===== src/rtl/fuzzy_pkg_2.sv =====
// rtl/fuzzy_pkg_2.sv - shared labels, center mapping and state encoding for the phase-2 defuzzifier
package fuzzy_pkg_2;

    localparam logic [4:0] NBB = 5'd0;
    localparam logic [4:0] NB7 = 5'd1;
    localparam logic [4:0] NB6 = 5'd2;
    localparam logic [4:0] NB5 = 5'd3;
    localparam logic [4:0] NB4 = 5'd4;
    localparam logic [4:0] NB3 = 5'd5;
    localparam logic [4:0] NB2 = 5'd6;
    localparam logic [4:0] NB1 = 5'd7;
    localparam logic [4:0] ZE  = 5'd8;
    localparam logic [4:0] PB1 = 5'd9;
    localparam logic [4:0] PB2 = 5'd10;
    localparam logic [4:0] PB3 = 5'd11;
    localparam logic [4:0] PB4 = 5'd12;
    localparam logic [4:0] PB5 = 5'd13;
    localparam logic [4:0] PB6 = 5'd14;
    localparam logic [4:0] PB7 = 5'd15;
    localparam logic [4:0] PBB = 5'd16;

    localparam logic [4:0] LBL_ZE  = ZE;
    localparam logic [4:0] LBL_MAX = PBB;

    typedef enum logic [1:0] {
        ST_ACC,
        ST_DIV,
        ST_OUT
    } state_t;

    // Labels are symmetric around ZE, so the center is a signed offset from it.
    function automatic int center_of(input logic [4:0] lbl, input int step);
        return (int'(lbl) - int'(LBL_ZE)) * step;
    endfunction

endpackage


===== src/rtl/seq_div_u.sv =====
// rtl/seq_div_u.sv - unsigned restoring divider, one quotient bit per clock
module seq_div_u #(
    parameter int W = 24
) (
    input  logic         clk,
    input  logic         rst,
    input  logic         start,
    input  logic [W-1:0] dividend,
    input  logic [W-1:0] divisor,
    output logic [W-1:0] quotient,
    output logic         done
);
    localparam int CW = $clog2(W + 1);

    logic [W:0]    rem_q, rem_d;
    logic [W-1:0]  quo_q, quo_d;
    logic [W-1:0]  dvs_q, dvs_d;
    logic [CW-1:0] cnt_q, cnt_d;
    logic          done_q, done_d;
    logic [W:0]    trial;

    always_comb begin
        rem_d  = rem_q;
        quo_d  = quo_q;
        dvs_d  = dvs_q;
        cnt_d  = cnt_q;
        done_d = done_q;
        trial  = {rem_q[W-1:0], quo_q[W-1]};
        if (start) begin
            rem_d  = '0;
            quo_d  = dividend;
            dvs_d  = divisor;
            cnt_d  = CW'(W);
            done_d = 1'b0;
        end else if (cnt_q != '0) begin
            // Dividend bits shift out of the top of quo while quotient bits shift in at the bottom.
            if (trial >= {1'b0, dvs_q}) begin
                rem_d = trial - {1'b0, dvs_q};
                quo_d = {quo_q[W-2:0], 1'b1};
            end else begin
                rem_d = trial;
                quo_d = {quo_q[W-2:0], 1'b0};
            end
            cnt_d = cnt_q - CW'(1);
            if (cnt_q == CW'(1)) begin
                done_d = 1'b1;
            end
        end
    end

    always_ff @(posedge clk or posedge rst) begin
        if (rst) begin
            rem_q  <= '0;
            quo_q  <= '0;
            dvs_q  <= '0;
            cnt_q  <= '0;
            done_q <= 1'b0;
        end else begin
            rem_q  <= rem_d;
            quo_q  <= quo_d;
            dvs_q  <= dvs_d;
            cnt_q  <= cnt_d;
            done_q <= done_d;
        end
    end

    assign quotient = quo_q;
    assign done     = done_q;

endmodule


===== src/rtl/fuzzy_defuzz_2.sv =====
// rtl/fuzzy_defuzz_2.sv - weighted-centroid defuzzifier producing a signed crisp correction
module fuzzy_defuzz_2
    import fuzzy_pkg_2::*;
#(
    parameter int W_W         = 8,
    parameter int CENTER_STEP = 16,
    parameter int MAX_TERMS   = 17,
    parameter int ACC_W       = 24,
    parameter int OUT_W       = 16
) (
    input  logic                    clk,
    input  logic                    rst,
    input  logic                    in_valid,
    output logic                    in_ready,
    input  logic [4:0]              in_label,
    input  logic [W_W-1:0]          in_weight,
    input  logic                    in_last,
    output logic                    out_valid,
    input  logic                    out_ready,
    output logic signed [OUT_W-1:0] df_out,
    output logic                    err
);
    localparam int CNT_W = $clog2(MAX_TERMS + 1);
    localparam logic [ACC_W-1:0] POS_MAX = ACC_W'((1 << (OUT_W - 1)) - 1);
    localparam logic [ACC_W-1:0] NEG_MAG = ACC_W'(1 << (OUT_W - 1));

    state_t                  state_q, state_d;
    logic signed [ACC_W-1:0] num_q, num_d;
    logic [ACC_W-1:0]        den_q, den_d;
    logic [CNT_W-1:0]        cnt_q, cnt_d;
    logic signed [OUT_W-1:0] df_q, df_d;
    logic                    err_q, err_d;
    logic                    start_q, start_d;
    logic                    neg_q, neg_d;
    logic [ACC_W-1:0]        abs_num;
    logic [ACC_W-1:0]        quo;
    logic                    div_done;
    int                      prod;

    assign abs_num = num_q[ACC_W-1] ? ACC_W'(-num_q) : ACC_W'(num_q);

    seq_div_u #(.W(ACC_W)) u_div (
        .clk      (clk),
        .rst      (rst),
        .start    (start_q),
        .dividend (abs_num),
        .divisor  (den_q),
        .quotient (quo),
        .done     (div_done)
    );

    always_comb begin
        state_d = state_q;
        num_d   = num_q;
        den_d   = den_q;
        cnt_d   = cnt_q;
        df_d    = df_q;
        err_d   = err_q;
        start_d = 1'b0;
        neg_d   = neg_q;
        prod    = int'(in_weight) * center_of(in_label, CENTER_STEP);
        case (state_q)
            ST_ACC: begin
                if (in_valid) begin
                    if (in_label > LBL_MAX || cnt_q == CNT_W'(MAX_TERMS)) begin
                        err_d = 1'b1;
                    end else begin
                        num_d = num_q + ACC_W'(prod);
                        den_d = den_q + ACC_W'(in_weight);
                        cnt_d = cnt_q + CNT_W'(1);
                    end
                    if (in_last) begin
                        if (den_d == '0) begin
                            df_d    = '0;
                            state_d = ST_OUT;
                        end else begin
                            start_d = 1'b1;
                            state_d = ST_DIV;
                        end
                    end
                end
            end
            ST_DIV: begin
                // The first DIV cycle only loads the divider; done is stale until that load lands.
                if (start_q) begin
                    neg_d = num_q[ACC_W-1];
                end else if (div_done) begin
                    if (neg_q) begin
                        df_d = (quo >= NEG_MAG) ? {1'b1, {(OUT_W-1){1'b0}}}
                                                : -$signed(OUT_W'(quo));
                    end else begin
                        df_d = (quo > POS_MAX) ? {1'b0, {(OUT_W-1){1'b1}}}
                                               : $signed(OUT_W'(quo));
                    end
                    state_d = ST_OUT;
                end
            end
            ST_OUT: begin
                if (out_ready) begin
                    num_d   = '0;
                    den_d   = '0;
                    cnt_d   = '0;
                    state_d = ST_ACC;
                end
            end
            default: state_d = ST_ACC;
        endcase
    end

    always_ff @(posedge clk or posedge rst) begin
        if (rst) begin
            state_q <= ST_ACC;
            num_q   <= '0;
            den_q   <= '0;
            cnt_q   <= '0;
            df_q    <= '0;
            err_q   <= 1'b0;
            start_q <= 1'b0;
            neg_q   <= 1'b0;
        end else begin
            state_q <= state_d;
            num_q   <= num_d;
            den_q   <= den_d;
            cnt_q   <= cnt_d;
            df_q    <= df_d;
            err_q   <= err_d;
            start_q <= start_d;
            neg_q   <= neg_d;
        end
    end

    assign in_ready  = (state_q == ST_ACC);
    assign out_valid = (state_q == ST_OUT);
    assign df_out    = df_q;
    assign err       = err_q;

endmodule


===== config.mk =====
export PLATFORM = asap7
export DESIGN_NAME = fuzzy_defuzz_2
export DESIGN_NICKNAME = d
export VERILOG_FILES = /design/src/rtl/fuzzy_pkg_2.sv /design/src/rtl/seq_div_u.sv /design/src/rtl/fuzzy_defuzz_2.sv
export SDC_FILE = /design/constraint.sdc
export NUM_CORES = 1
export LEC_CHECK = 0
export BUFFER_PORTS_ARGS = -buffer_cell BUFx2_ASAP7_75t_R
export CAP_MARGIN = 15
export CORE_MARGIN = 1.5
export CORE_UTILIZATION = 35
export CORNER = BC
export CTS_CLUSTER_SIZE = 12
export DETAILED_ROUTE_END_ITERATION = 6
export MAX_ROUTING_LAYER = M5
export PLACE_DENSITY = 0.58
export SETUP_SLACK_MARGIN = 2.0
export SYNTH_ARGS = -nofsm -noshare
export SYNTH_HDL_FRONTEND = slang
export SYNTH_SLANG_ARGS = --single-unit

===== constraint.sdc =====
# times in ps, capacitances in fF
create_clock -name clk -period 948 [get_ports clk]
set_input_delay 189.6 -clock clk [delete_from_list [all_inputs] [get_ports clk]]
set_output_delay 189.6 -clock clk [all_outputs]
set_load 0.5 [all_outputs]

===== asap7_excerpts/config.mk =====
# Some lines of asap7/config.mk
# A value set with ?= is a default, which the design's own settings replace.
export DONT_USE_CELLS          = *x1p*_ASAP7* *xp*_ASAP7*
export DONT_USE_CELLS          += SDF* ICG*
export IO_PLACER_H             ?= M4
export IO_PLACER_V             ?= M5
export MIN_ROUTING_LAYER       ?= M2
export MIN_CLK_ROUTING_LAYER   ?= M4
export MAX_ROUTING_LAYER       ?= M7

===== asap7_excerpts/tech.lef =====
# Some lines of asap7/lef/asap7_tech_1x_201209.lef
LAYER M2
  TYPE ROUTING ;
  DIRECTION HORIZONTAL ;
  WIDTH 0.018 ;
  PITCH 0.045 0.036 ;
END M2
LAYER M3
  TYPE ROUTING ;
  DIRECTION VERTICAL ;
  PITCH 0.036 ;
  WIDTH 0.018 ;
END M3
LAYER M4
  TYPE ROUTING ;
  DIRECTION HORIZONTAL ;
  PITCH 0.048 ;
  WIDTH 0.024 ;
END M4
LAYER M5
  TYPE ROUTING ;
  DIRECTION VERTICAL ;
  PITCH 0.048 ;
  WIDTH 0.024 ;
END M5
LAYER M6
  TYPE ROUTING ;
  DIRECTION HORIZONTAL ;
  PITCH 0.064 ;
  WIDTH 0.032 ;
END M6
LAYER M7
  TYPE ROUTING ;
  DIRECTION VERTICAL ;
  PITCH 0.064 ;
  WIDTH 0.032 ;
  TYPE ROUTING ;
  DIRECTION VERTICAL ;
END M7
# Some lines of asap7/lef/asap7sc7p5t_28_R_1x_220121a.lef
SITE asap7sc7p5t
  CLASS CORE ;
  SIZE 0.054 BY 0.270 ;
END asap7sc7p5t

===== asap7_excerpts/setRC.tcl =====
# Some lines of asap7/setRC.tcl
# kohm/um and fF/um, for estimates until the routed wires are extracted.
set_layer_rc -layer M2 -resistance 4.62311E-02 -capacitance 1.84542E-01
set_layer_rc -layer M3 -resistance 3.63251E-02 -capacitance 1.53955E-01
set_layer_rc -layer M4 -resistance 2.03083E-02 -capacitance 1.89434E-01
set_layer_rc -layer M5 -resistance 1.93005E-02 -capacitance 1.71593E-01
set_layer_rc -layer M6 -resistance 1.18619E-02 -capacitance 1.76146E-01
set_layer_rc -layer M7 -resistance 1.25311E-02 -capacitance 1.47030E-01
set_wire_rc -signal -resistance 3.23151E-02 -capacitance 1.73323E-01
set_wire_rc -clock -resistance 5.13971E-02 -capacitance 1.44549E-01

===== asap7_excerpts/cells.lib =====
/* Parts of the Liberty data used for synthesis and timing (excerpt, values as in the source). It
   holds, for a selection of cell families, the type with the most total area after synthesis of run
   1. Some cells of the worst setup path after layout of run 1 are included. Some of that path's
   arcs have their delay table, in full. Where several tables fit an arc's edges, the slowest sets
   its delay; tables that set no delay on this path are left out. Further tables are examples, with
   their first few index points only. Units and nominal conditions, the same in each file, are given
   once. Everything else is left out. */
/* asap7/lib/NLDM/asap7sc7p5t_AO_RVT_FF_nldm_211120.lib.gz */
library (asap7sc7p5t_AO_RVT_FF_nldm_211120) {
  delay_model : table_lookup;
  capacitive_load_unit (1,ff);
  leakage_power_unit : "1pW";
  time_unit : "1ps";
  voltage_unit : "1V";
  nom_temperature : 0;
  nom_voltage : 0.77;
  operating_conditions (PVT_0P77V_0C) {
    process : 1;
    temperature : 0;
    voltage : 0.77;
  }
  lu_table_template (delay_template_7x7_x1) {
    variable_1 : input_net_transition;
    variable_2 : total_output_net_capacitance;
  }
  cell (AO21x1_ASAP7_75t_R) {
    area : 0.08748;
    leakage_power () {
      value : 82.0151;
    }
    pin (Y) {
      direction : output;
      function : "(A1 * A2) + (B)";
      max_capacitance : 46.08;
    }
    pin (A1) {
      direction : input;
      capacitance : 0.620008;
    }
    pin (A2) {
      direction : input;
      capacitance : 0.634173;
    }
    pin (B) {
      direction : input;
      capacitance : 0.634463;
    }
  }
  cell (AOI22x1_ASAP7_75t_R) {
    area : 0.1458;
    pin (Y) {
      direction : output;
      function : "(!A1 * !B1) + (!A1 * !B2) + (!A2 * !B1) + (!A2 * !B2)";
      max_capacitance : 46.08;
      timing () {
        related_pin : "B1";
        timing_sense : negative_unate;
        timing_type : combinational;
        when : "(!A1 * A2 * B2)";
        cell_rise (delay_template_7x7_x1) {
          index_1 ("5, 10, 20, 40, 80, 160, 320");
          index_2 ("0.72, 1.44, 2.88, 5.76, 11.52, 23.04, 46.08");
          values ( \
            "9.34232, 11.2018, 14.8912, 22.2133, 36.8009, 65.9576, 124.232", \
            "10.5773, 12.4419, 16.1565, 23.4843, 38.0849, 67.2345, 125.506", \
            "12.6833, 14.7445, 18.5666, 25.919, 40.5605, 69.7444, 128.025", \
            "15.7451, 18.2002, 22.6703, 30.6027, 45.394, 74.5729, 132.813", \
            "20.14, 23.2298, 28.5392, 38.1786, 54.736, 84.2005, 142.739", \
            "26.7339, 30.5944, 37.344, 49.2825, 68.9387, 102.392, 162.352", \
            "37.0937, 41.9994, 50.633, 65.3284, 90.0051, 130.043, 198.994" \
          );
        }
      }
    }
    pin (A1) {
      direction : input;
      capacitance : 1.19891;
    }
    pin (A2) {
      direction : input;
      capacitance : 1.33496;
    }
    pin (B1) {
      direction : input;
      capacitance : 1.10319;
    }
    pin (B2) {
      direction : input;
      capacitance : 1.24856;
    }
  }
}
/* asap7/lib/NLDM/asap7sc7p5t_SIMPLE_RVT_FF_nldm_211120.lib.gz */
library (asap7sc7p5t_SIMPLE_RVT_FF_nldm_250407) {
  lu_table_template (delay_template_7x7) {
    variable_1 : input_net_transition;
    variable_2 : total_output_net_capacitance;
  }
  cell (AND3x1_ASAP7_75t_R) {
    area : 0.08748;
    pin (Y) {
      direction : output;
      function : "(A * B * C)";
      max_capacitance : 46.08;
      timing () {
        related_pin : "A";
        timing_sense : positive_unate;
        timing_type : combinational;
        cell_rise (delay_template_7x7) {
          index_1 ("5, 10, 20, 40, 80, 160, 320");
          index_2 ("0.72, 1.44, 2.88, 5.76, 11.52, 23.04, 46.08");
          values ( \
            "16.0344, 18.6404, 23.0903, 31.0843, 46.3355, 76.5464, 136.823", \
            "17.3127, 19.9042, 24.3472, 32.3537, 47.6155, 77.8285, 138.107", \
            "19.8466, 22.4517, 26.9087, 34.9106, 50.1874, 80.3965, 140.697", \
            "23.2598, 25.891, 30.4629, 38.6268, 53.9673, 84.1819, 144.492", \
            "28.0943, 30.7526, 35.2763, 43.4149, 58.9087, 89.3045, 149.595", \
            "34.8629, 37.6854, 42.2992, 50.426, 65.7889, 96.2693, 156.899", \
            "44.3464, 47.5245, 52.4611, 60.7998, 76.2058, 106.644, 167.15" \
          );
        }
      }
    }
    pin (A) {
      direction : input;
      capacitance : 0.653322;
    }
    pin (B) {
      direction : input;
      capacitance : 0.612447;
    }
    pin (C) {
      direction : input;
      capacitance : 0.645417;
    }
  }
  cell (NAND2x1_ASAP7_75t_R) {
    area : 0.08748;
    cell_leakage_power : 73.0228;
    leakage_power () {
      value : 73.0228;
    }
    pin (Y) {
      direction : output;
      function : "(!A) + (!B)";
      max_capacitance : 46.08;
    }
    pin (A) {
      direction : input;
      capacitance : 1.07898;
    }
    pin (B) {
      direction : input;
      capacitance : 1.08055;
    }
  }
  cell (XNOR2x2_ASAP7_75t_R) {
    area : 0.16038;
    cell_leakage_power : 154.365;
    leakage_power () {
      value : 154.365;
    }
    pin (Y) {
      direction : output;
      function : "(A * B) + (!A * !B)";
      max_capacitance : 92.16;
    }
    pin (A) {
      direction : input;
      capacitance : 1.08224;
    }
    pin (B) {
      direction : input;
      capacitance : 1.01434;
    }
  }
  cell (XOR2x2_ASAP7_75t_R) {
    area : 0.16038;
    pin (Y) {
      direction : output;
      function : "(A * !B) + (!A * B)";
      max_capacitance : 92.16;
      timing () {
        related_pin : "B";
        timing_sense : non_unate;
        timing_type : combinational;
        cell_rise (delay_template_7x7) {
          index_1 ("5, 10, 20, 40, 80, 160, 320");
          index_2 ("1.44, 2.88, 5.76, 11.52, 23.04, 46.08, 92.16");
          values ( \
            "23.7563, 26.3745, 30.8549, 38.8895, 54.2573, 84.6917, 145.422", \
            "25.3921, 28.0178, 32.4869, 40.5247, 55.8974, 86.3347, 147.082", \
            "28.3523, 30.9757, 35.4471, 43.4804, 58.8523, 89.293, 150.045", \
            "32.7811, 35.3928, 39.8584, 47.8967, 63.2699, 93.7107, 154.458", \
            "39.2371, 41.8523, 46.3264, 54.3679, 69.7531, 100.177, 160.907", \
            "48.7828, 51.403, 55.8866, 63.9474, 79.327, 109.777, 170.522", \
            "63.5591, 66.2051, 70.6985, 78.7952, 94.2042, 124.651, 185.44" \
          );
        }
      }
    }
    pin (A) {
      direction : input;
      capacitance : 0.995826;
    }
    pin (B) {
      direction : input;
      capacitance : 1.08174;
    }
  }
}
/* asap7/lib/NLDM/asap7sc7p5t_SEQ_RVT_FF_nldm_220123.lib */
library (asap7sc7p5t_SEQ_RVT_FF_nldm_220123) {
  power_lut_template (passive_power_template_7x1) {
    variable_1 : input_transition_time;
  }
  cell (DFFASRHQNx1_ASAP7_75t_R) {
    area : 0.37908;
    leakage_power () {
      value : 190.671;
    }
    pin (QN) {
      direction : output;
      function : "IQN";
      max_capacitance : 46.08;
    }
    pin (CLK) {
      direction : input;
      capacitance : 0.503152;
      internal_power () {
        when : "(!D * !RESETN * !SETN * !QN)";
        rise_power (passive_power_template_7x1) {
          index_1 ("5, 10, 20");
          values ( \
            "0.3345, 0.32966, 0.324972" \
          );
        }
      }
    }
    pin (D) {
      direction : input;
      capacitance : 0.623429;
    }
    pin (RESETN) {
      direction : input;
      capacitance : 0.802909;
    }
    pin (SETN) {
      direction : input;
      capacitance : 1.16446;
    }
    ff (IQN,IQNN) {
      clear : "!SETN";
      clocked_on : "CLK";
      next_state : "!D";
      preset : "!RESETN";
    }
  }
}

* Word level (Yosys, flattened, before mapping)
Index checks and enable logic that the tools add are counted.
Word-level totals: word-level logic and storage cells 97, output and inout port bits 19, bits of input ports 18, flip-flop bits (word level) 152
Operators by class: $add $sub $neg 8, magnitude comparators 4, equality and inequality tests 11, reduce and logical (&&, ||, !) cells 15, $mul 1, multiplexer cells 45
Operator list (count):
- 24-bit 2-to-1 mux | 13
- 16-bit 2-to-1 mux | 8
- 24-bit one-hot mux with 2 select lines | 2
- 16-bit one-hot mux with 2 select lines | 1
- 25-bit by 24-bit greater-or-equal comparator with 1-bit output | 1
- 5-bit 2-to-1 mux | 5
- 24-bit by 19-bit adder with 24-bit output | 1
- 24-bit by 8-bit adder with 24-bit output | 1
- 24-bit by 16-bit greater-or-equal comparator with 1-bit output (second input constant) | 1
- 24-bit by 15-bit > comparator with 1-bit output (second input constant) | 1
- 24-bit zero test | 1
- 24-bit negation | 1
- 24-bit subtractor | 1
- 16-bit negation | 1
- 9-bit by 6-bit multiplier with 15-bit output | 1
- 2-bit 2-to-1 mux | 6
- 5-bit one-hot mux with 2 select lines | 1
- 1-bit 2-to-1 mux | 8
- 2-bit by 1-bit != test with 1-bit output (second input constant) | 4
- 2-bit nonzero test | 4
- 2-bit != test (second input constant) | 3
- 2-bit one-hot mux with 3 select lines | 1
- 3-bit AND reduction | 2
- 6-bit AND reduction | 1
- other kinds (14) | 15

* Longest topological paths before layout
Gate-level depths: netlist of run 1.
word-level depth 10, mapped depth 27, depth with buffers taken out 25

* Hierarchy
A second synthesis of run 1 with hierarchy kept.
Second synthesis, totals: cells, all modules 1550, area, all modules 198.273 µm²
Modules (own cells, without submodules):
- fuzzy_defuzz_2 | seq. area each 26.536 µm², area an instance 113.826 µm², instances 1, cells each 924
- seq_div_u | seq. area each 29.568 µm², area an instance 84.447 µm², instances 1, cells each 626

* Least setup slack after synthesis of run 1
OpenSTA, ideal clock, no wires.
kind input to register, from input port in_weight[0], to register num_q[19], path slack 139.6 ps, cell stages on the path 24, setup time 15.6 ps, arrival 792.9 ps, required time 932.4 ps, cell sequence BUFx3 BUFx2 AND2x2 OR4x1 AOI21x1 AO21x1 FAx1 INVx1 FAx1 XNOR2x2 XNOR2x2 INVx1 FAx1 MAJx2 MAJx2 OR4x1 AO21x1 AO32x1 OR4x1 OA211x2 AND4x1 AO32x1 XOR2x1 OAI22x1
On the way: longest elaborated chain between the ends 5
RTL lines:
- start: declaration | line fuzzy_defuzz_2.sv:16 | input logic [W_W-1:0] in_weight,
- 9-bit by 6-bit multiplier with 15-bit output | line fuzzy_defuzz_2.sv:61 | prod = int'(in_weight) * center_of(in_label, CENTER_STEP);
- 24-bit by 19-bit adder with 24-bit output | line fuzzy_defuzz_2.sv:68 | num_d = num_q + ACC_W'(prod);
- 24-bit 2-to-1 mux | line fuzzy_defuzz_2.sv:65 | if (in_label > LBL_MAX || cnt_q == CNT_W'(MAX_TERMS)) begin
- 24-bit 2-to-1 mux | line fuzzy_defuzz_2.sv:64 | if (in_valid) begin
- 24-bit one-hot mux with 2 select lines | line fuzzy_defuzz_2.sv:62 | case (state_q)
- end signal: assignment | line fuzzy_defuzz_2.sv:122 | num_q <= num_d;
- end: declaration | line fuzzy_defuzz_2.sv:28 | logic signed [ACC_W-1:0] num_q, num_d;
No other way between the ends. The select of a mux whose other input is x is not followed. A chain may end at the register's enable or synchronous reset.

* Final worst setup path of run 1
from input port in_label[3], to register num_q[19]
On the way: longest elaborated chain between the ends 6, elaborated cells on any way between the ends 10
RTL lines:
- start: declaration | line fuzzy_defuzz_2.sv:15 | input logic [4:0] in_label,
- 5-bit by 4-bit subtractor with 6-bit output | line fuzzy_pkg_2.sv:33 | return (int'(lbl) - int'(LBL_ZE)) * step;
- 9-bit by 6-bit multiplier with 15-bit output | line fuzzy_defuzz_2.sv:61
- 24-bit by 19-bit adder with 24-bit output | line fuzzy_defuzz_2.sv:68
- 24-bit 2-to-1 mux | line fuzzy_defuzz_2.sv:65
- 24-bit 2-to-1 mux | line fuzzy_defuzz_2.sv:64
- 24-bit one-hot mux with 2 select lines | line fuzzy_defuzz_2.sv:62
Parallel ways exist; a longest one is shown, timed or not. The select of a mux whose other input is x is not followed.

* The excerpt's cells in the synthesized netlist of run 1
Instances and area:
- DFFASRHQNx1 | count 148, total area 56.104 µm²
- XNOR2x2 | count 110, total area 17.642 µm²
- AO21x1 | count 130, total area 11.372 µm²
- NAND2x1 | count 106, total area 9.273 µm²
- AND3x1 | count 77, total area 6.736 µm²
- XOR2x2 | count 21, total area 3.368 µm²
- AOI22x1 | count 3, total area 0.437 µm²
- types not in the excerpt (37) | count 940, total area 90.309 µm²
- total | count 1535, total area 195.241 µm²

* Slew, load and delay along the final worst setup path of run 1
Loads are pin plus wire capacitance. Wire resistance can move a delay away from a plain table lookup.
Start of the path: kind input to register, arrival at the input port 189.6 ps
Arcs:
- BUFx2 | pins A to Y, edge in and out rise to rise, input wire delay 0.1 ps, slew at the input 0.3 ps, load 15.51 fF, arc delay 29.3 ps, arrival at the output 219.0 ps
- INVx1 | pins A to Y, edge in and out rise to fall, input wire delay 2.7 ps, slew at the input 52.8 ps, load 10.97 fF, arc delay 42.8 ps, arrival at the output 264.5 ps
- AO21x1 | pins A1 to Y, edge in and out fall to fall, input wire delay 1.0 ps, slew at the input 65.3 ps, load 1.40 fF, arc delay 28.8 ps, arrival at the output 294.2 ps
- AOI22x1 | pins B1 to Y, edge in and out fall to rise, input wire delay 0.2 ps, slew at the input 11.7 ps, load 2.47 fF, arc delay 15.4 ps, arrival at the output 309.8 ps
- XOR2x2 | pins B to Y, edge in and out rise to rise, input wire delay 0.3 ps, slew at the input 33.4 ps, load 1.77 fF, arc delay 31.9 ps, arrival at the output 342.0 ps
- FAx1 | pins CI to SN, edge in and out rise to fall, input wire delay 0.1 ps, slew at the input 10.5 ps, load 7.59 fF, arc delay 107.6 ps, arrival at the output 449.7 ps
- INVx1 | pins A to Y, edge in and out fall to rise, input wire delay 2.2 ps, slew at the input 153.2 ps, load 3.51 fF, arc delay 41.7 ps, arrival at the output 493.6 ps
- AND3x1 | pins A to Y, edge in and out rise to rise, input wire delay 0.2 ps, slew at the input 53.5 ps, load 1.68 fF, arc delay 28.3 ps, arrival at the output 522.0 ps
- FAx1 | pins CI to SN, edge in and out rise to fall, input wire delay 0.1 ps, slew at the input 15.5 ps, load 5.15 fF, arc delay 83.5 ps, arrival at the output 605.6 ps
- MAJx2 | pins B to Y, edge in and out fall to fall, input wire delay 0.7 ps, slew at the input 104.3 ps, load 1.14 fF, arc delay 40.4 ps, arrival at the output 646.7 ps
- MAJx2 | pins C to Y, edge in and out fall to fall, input wire delay 0.1 ps, slew at the input 10.2 ps, load 2.60 fF, arc delay 22.8 ps, arrival at the output 669.6 ps
- OR4x1 | pins D to Y, edge in and out fall to fall, input wire delay 0.3 ps, slew at the input 12.8 ps, load 0.87 fF, arc delay 27.3 ps, arrival at the output 697.2 ps
- AO21x1 | pins A2 to Y, edge in and out fall to fall, input wire delay 0.1 ps, slew at the input 10.6 ps, load 2.40 fF, arc delay 19.6 ps, arrival at the output 716.9 ps
- AO32x1 | pins A1 to Y, edge in and out fall to fall, input wire delay 0.1 ps, slew at the input 15.7 ps, load 2.13 fF, arc delay 25.6 ps, arrival at the output 742.7 ps
- OR4x1 | pins C to Y, edge in and out fall to fall, input wire delay 0.1 ps, slew at the input 16.5 ps, load 1.64 fF, arc delay 30.5 ps, arrival at the output 773.3 ps
- OA211x2 | pins A1 to Y, edge in and out fall to fall, input wire delay 0.2 ps, slew at the input 15.0 ps, load 2.56 fF, arc delay 26.5 ps, arrival at the output 800.0 ps
- AND4x1 | pins C to Y, edge in and out fall to fall, input wire delay 0.2 ps, slew at the input 14.1 ps, load 1.18 fF, arc delay 15.6 ps, arrival at the output 815.8 ps
- AO32x1 | pins B1 to Y, edge in and out fall to fall, input wire delay 0.1 ps, slew at the input 9.7 ps, load 1.68 fF, arc delay 24.7 ps, arrival at the output 840.7 ps
- XOR2x1 | pins B to Y, edge in and out fall to fall, input wire delay 0.1 ps, slew at the input 14.4 ps, load 1.39 fF, arc delay 19.8 ps, arrival at the output 860.6 ps
- OAI22x1 | pins B2 to Y, edge in and out fall to rise, input wire delay 0.1 ps, slew at the input 19.1 ps, load 0.66 fF, arc delay 12.9 ps, arrival at the output 873.7 ps
At the end point: arrival 873.7 ps, required time 988.3 ps, path slack 114.6 ps

==> results of run 1 <==
-- synth_stat cells (2+ instances only) --
| master | count | area share [%] |
|---|---|---|
| INVx1 | 174 | 3.9 |
| DFFASRHQNx1 | 148 | 29 |
| AO21x1 | 130 | 5.8 |
| XNOR2x2 | 110 | 9.0 |
| NAND2x1 | 106 | 4.7 |
| AND2x2 | 88 | 3.9 |
| BUFx2 | 88 | 3.3 |
| OA21x2 | 88 | 4.6 |
| AND3x1 | 77 | 3.5 |
| OR3x1 | 68 | 3.0 |
| OAI21x1 | 59 | 3.5 |
| NOR2x1 | 43 | 1.9 |
| AND4x1 | 35 | 1.8 |
| OR2x2 | 31 | 1.4 |
| MAJx2 | 30 | 2.0 |
| AO32x1 | 28 | 1.7 |
| FAx1 | 26 | 2.7 |
| OA211x2 | 25 | 1.5 |
| AO22x1 | 22 | 1.5 |
| OR4x1 | 22 | 1.2 |
| XOR2x2 | 21 | 1.7 |
| AO221x1 | 16 | 1.2 |
| AOI21x1 | 15 | 0.90 |
| AND5x1 | 14 | 0.84 |
| OAI22x1 | 13 | 0.97 |
| NOR3x1 | 8 | 0.66 |
| BUFx3 | 6 | 0.27 |
| OR5x1 | 6 | 0.36 |
| XNOR2x1 | 6 | 0.54 |
| AOI211x1 | 4 | 0.36 |
| BUFx6f | 4 | 0.30 |
| OA31x2 | 4 | 0.45 |
| AO211x2 | 3 | 0.36 |
| AOI22x1 | 3 | 0.22 |
| AND2x4 | 2 | 0.15 |
| AOI221x1 | 2 | 0.21 |
| NAND3x1 | 2 | 0.16 |
| OA22x2 | 2 | 0.15 |
-- logic make-up (layout without fill, tap and decap cells) --
kind of cell / Yosys count / in the layout / synth area share (%)
compound gates: 415 / 415 / 23.5
xor+xnor: 138 / 138 / 11.4
fa+ha+maj: 56 / 56 / 4.73
buf+inv: 273 / 245 / 7.81
flops: 148 / 148 / 28.7
other cells: 1 / 148 / 0.0224
simple gates: 504 / 504 / 23.8
-- cell usage in the layout (no fill, tap or decap), types with 22 or more instances in the layout --
cell type,netlist,routed
OR4x1,22,22
AND2x2,88,88
OA21x2,88,88
TIEHIx1,1,148
XNOR2x2,110,110
AND3x1,77,77
OA211x2,25,25
AO32x1,28,28
INVx1,174,173
OAI21x1,59,59
MAJx2,30,30
FAx1,26,26
NAND2x1,106,106
DFFASRHQNx1,148,148
AO21x1,130,130
AO22x1,22,22
BUFx2,88,36
OR2x2,31,31
AND4x1,35,35
NOR2x1,43,43
OR3x1,68,68
-- path summary, 6_finish.rpt --
path | slack [ps] | cells past startpoint | startpoint | to
hold reg to reg | 41 | 1 | u_div.quotient[21] | u_div.quotient[21]
max in group asynchronous | 701 | 3 | rst | u_div.dvs_q[5]
setup / recovery | 115 | 20 | in_label[3] | num_q[19]
setup reg to reg | 441 | 18 | u_div.quotient[23] | u_div.rem_q[12]
min in group asynchronous | 140 | 2 | rst | num_q[18]
hold / removal | 41 | 1 | u_div.quotient[21] | u_div.quotient[21]
-- layer usage --
metal	wire (um)	up-vias	share of wire (%)
M4	209	32	5.2
M5	48	0	1.2
M3	1990	550	49
M1	-	5290	-
M6	0	0	0
M7	0	-	0
M2	1790	8109	44
-- critical path, stage by stage --
cell,delay (ps)
BUFx2,29
INVx1,43
AO21x1,29
AOI22x1,15
XOR2x2,32
FAx1,108
INVx1,42
AND3x1,28
FAx1,84
MAJx2,40
MAJx2,23
OR4x1,27
AO21x1,20
AO32x1,26
OR4x1,30
OA211x2,27
AND4x1,16
AO32x1,25
XOR2x1,20
OAI22x1,13
-- registers in the layout, summed over array words and instances, names as in the netlist --
name / count
cnt_q: 5
den_q: 24
df_out: 16
err: 1
neg_q: 1
num_q: 20
start_q: 1
state_q: 2
u_div.cnt_q: 5
u_div.done: 1
u_div.dvs_q: 24
u_div.quotient: 24
u_div.rem_q: 24
-- power by group --
group | total, W | leakage, nW | internal (W) | switching, W
Clock | 0.000289 | 6.35 | 0.000170 | 0.000118
Sequential | 0.000559 | 16.7 | 0.000377 | 0.000182
Combinational | 0.00149 | 96.7 | 0.000818 | 0.000668
-- stage by stage --
stage	setup slack, ps	std cells	power [W]
5_1_grt	94.5	1828	0.00242
4_1_cts	118	1828	0.00234
3_5_place_dp	56.6	1796	0.00205
6_report	115	1828	0.00233
2_1_floorplan	140	1682	0.00193
3_3_place_gp	73.7	1796	0.00203
-- layout make-up --
type | count | area share (%)
timing repair buffer | 39 | 1.41
clock inverter | 15 | 0.629
clock buffer | 17 | 2.54
inverter | 174 | 3.66
tap | 174 | 2.43
tie | 148 | 3.10
multi-input combinational | 1113 | 59.3
sequential | 148 | 26.9
==> out/metrics.cfg, run 1 <==
[worst_setup_path]
critical_path_required_ps=988
crit_arrival_ps=874
worstPathMaxFanout=18
cp-start-kind=input pin
end_kind=flop
critPathKind=in2reg

[detailed_routing]
drc_errors=0
wl_um=4040
dr_total_vias=14000
ant_nets=0
drtIter0Drc=403
drt-vias-per-instance=7.65
drtPass1Iterations=4
routedWlPerCell_um=2.21

[logic_synthesis]
synth.distinct_cells=44
synthArstFlopShare_pct=100
synth.ff_latch_count=148
yosysWarnings=1
synth_area_um2=195
syn_avg_cell_area_um2=0.127
seq_area_frac_synth_pct=28.7
syn-instance-count=1535
synthFlopType=DFFASRHQNx1

[cells_and_area]
fillers=2696
register_area_um2=56.1
layout.nets=1685
antenna_cells=0
multiInputGateArea_um2=124
design_area_um2=209
drive_above_1_share_pct=29.0
fin_util_pct=37.6
areaGrowthSynthToFinish_pct=6.89

[cts]
clockRootBuffer=BUFx8
cts_buffers=17
clockBufferDepth=2
clock_latency_ps=62
cts_post_setup_buffers_inserted=0
postCtsHoldBufs=0
clk_pin_slew_worst_paths_ps=10
post_cts_resized=0
cts_tree=done
cts_sinks=148
htree_levels=4

[sta]
fin_worst_skew_ps=6.14
slew_viol_final=0
fin_crit_sh_pct=87.9
worst_hold_slack_ps=41.3
period_needed_ps=833
fmax_mhz=1200
max_slew_margin_pct=36.8
final-setup-viol-count=0
worst_pin_slew_ps=202
rsz0062_at_grt=false
hold_violations=0
tns_ps=0

[job]
maxCapViolCount=0

[power]
p_leak_nw=120
ir_drop_v=0.00380
power_density_nw_per_um2=11200

[global_route]
grt_max_degree=128
m3_usage_pct=13.8
globalRoutem4Util_pct=0.914
top_usage_layer=M2
grt_pass1_wl_um=6400
use_m2_pct=17.5
overflow=0
track_usage_pct=8.97
first_global_vias=12400

[place]
port_buffers=36
placed_area_um2=202
gp_congestion=0.620
dp_hpwl_um=2990

[die]
die_w_um=26.6
die_area_um2=709
core_um2=554
start_util_pct=35.2
boundaryPins=37
fp.dieH_um=26.6
rows=87

[min_path]
hold_path_class=reg2reg

[run_status]
outcome=finished, final reports clean

(Power assumes the default switching activity.)
==> run 2: changes to the inputs <==
CORE_UTILIZATION = 40   (was 35)
PLACE_DENSITY = 0.65   (was 0.58)
==> out/metrics.cfg, run 2 (synthesis gave the netlist of run 1 again) <==
[run_status]
outcome=finished, final reports clean

[detailed_routing]
dr_total_vias=14000  ; +0.24%
drt-vias-per-instance=7.71  ; +0.84%
drtIter0Drc=359  ; -11%
drtPass1Iterations=5  ; +1
routedWlPerCell_um=2.16  ; -2.1%
ant_nets=0  ; unchanged
wl_um=3930  ; -2.7%
drc_errors=0  ; unchanged

[place]
port_buffers=36  ; unchanged
placed_area_um2=202  ; about the same
pre_cts_slack_ps=65.6  ; +8.97 ps
dp_hpwl_um=2940  ; -1.7%
gp_congestion=0.599  ; -3.3%

[cts]
clk_pin_slew_worst_paths_ps=9  ; about the same
htree_levels=4  ; unchanged
cts_tree=done
clockRootBuffer=BUFx8
post_cts_resized=0  ; unchanged
cts_post_setup_buffers_inserted=0  ; unchanged
cts_buffers=17  ; unchanged
cts_sinks=148  ; unchanged
postCtsHoldBufs=0  ; unchanged
clockBufferDepth=2  ; unchanged
clock_latency_ps=62  ; about the same

[cells_and_area]
antenna_cells=0  ; unchanged
fillers=2420  ; -10%
fin_util_pct=43.3  ; +5.7 points
final_cell_mix=INVx1 (173), DFFASRHQNx1 (148), TIEHIx1 (148)
areaGrowthSynthToFinish_pct=6.95  ; about the same
mostFrequentLayoutCell=INVx1
drive_above_1_share_pct=29.0  ; +0.043 points
design_area_um2=209  ; about the same
layout.nets=1686  ; +0.059%

[die]
core_um2=482  ; -13%
rows=81  ; -6.9%
start_util_pct=40.5  ; +5.3 points
boundaryPins=37  ; unchanged
die_area_um2=630  ; -11%
fp.dieH_um=25.1  ; -5.7%
die_w_um=25.1  ; -5.7%

[worst_setup_path]
end_kind=flop
cp-start-kind=input pin
r2r-start=den_q[0]
critical_path_required_ps=989  ; about the same
rr_worst_depth=18  ; unchanged
ff2ff_setup_slack_ps=451  ; +10 ps
crit_arrival_ps=867  ; -6 ps
r2r-end=df_out[12]
worstPathMaxFanout=18  ; unchanged
critPathKind=in2reg

[power]
p_leak_nw=120  ; +0.40%
ir_drop_v=0.00374  ; -1.5%
power_density_nw_per_um2=11200  ; +0.25%

[sta]
fin_crit_sh_pct=87.2  ; -0.72 points
fmax_mhz=1210  ; +0.83%
rsz0062_at_grt=false
tns_ps=0  ; unchanged
worst_slack_ps=121  ; +6.84 ps
hold_violations=0  ; unchanged
period_needed_ps=827  ; -6.84 ps
slew_viol_final=0  ; unchanged
final-setup-viol-count=0  ; unchanged
worst_hold_slack_ps=40.7  ; -0.620 ps
worst_pin_slew_ps=195  ; -7.21 ps
max_slew_margin_pct=39.1  ; +2.3 points
fin_worst_skew_ps=6.29  ; +0.148 ps

[global_route]
overflow=0  ; unchanged
first_global_vias=12400  ; -0.55%
grt_pass1_wl_um=6280  ; -1.9%
track_usage_pct=9.64  ; +0.66 points
grt_max_degree=74  ; -42%

[min_path]
hold_depth=1  ; unchanged
hold_end=u_div.quotient[20]
hold_path_class=reg2reg
worstHoldStart=u_div.quotient[20]

[job]
maxCapViolCount=0  ; unchanged

-- run 2: worst max-delay path by stage --
stage,from,cells after the start,to
2_1_floorplan,in_weight[0],24,num_q[19]
3_3_place_gp,in_label[3],20,num_q[19]
3_5_place_dp,in_label[3],20,num_q[19]
4_1_cts,in_label[3],20,num_q[19]
5_1_grt,in_label[3],20,num_q[19]
6_report,in_label[3],20,num_q[19]
-- run 2: layout make-up --
class / instances / area [um^2] / share of cell area (%)
clock buffer: 21 / 5.92 / 2.83
clock inverter: 11 / 0.904 / 0.433
inverter: 174 / 7.64 / 3.66
multi-input combinational: 1113 / 124 / 59.3
sequential: 148 / 56.1 / 26.9
tap: 162 / 4.72 / 2.26
tie: 148 / 6.47 / 3.10
timing repair buffer: 40 / 3.21 / 1.54
-- run 2: power breakdown --
| group | internal, W | total, W | switching (W) |
|---|---|---|---|
| Combinational | 0.000818 | 0.00149 | 0.000671 |
| Sequential | 0.000377 | 0.000556 | 0.000179 |
| Clock | 0.000184 | 0.000296 | 0.000112 |
| Total | 0.00138 | 0.00234 | 0.000962 |
-- run 2: metrics by stage --
| step | cells | total power, W |
|---|---|---|
| floorplan | 1682 | 0.00193 |
| finish | 1817 | 0.00234 |
| CTS | 1817 | 0.00234 |
| detailed placement | 1785 | 0.00204 |
| global placement | 1784 | 0.00203 |
| global route | 1817 | 0.00243 |
-- run 2: critical path: stages --
cell,delay (ps)
BUFx2,30
INVx1,43
AO21x1,28
AOI22x1,15
XOR2x2,32
FAx1,106
INVx1,42
AND3x1,28
FAx1,83
MAJx2,40
MAJx2,23
OR4x1,27
AO21x1,19
AO32x1,26
OR4x1,30
OA211x2,26
AND4x1,15
AO32x1,25
XOR2x1,20
OAI22x1,13
-- run 2: routing by layer --
metal	vias up	wire length (um)	track usage, %
M5	0	42	1.24
M7	-	0	-
M6	0	0	-
M1	5291	-	-
M3	628	1980	15.2
M2	8057	1670	18.2
M4	38	247	1.31
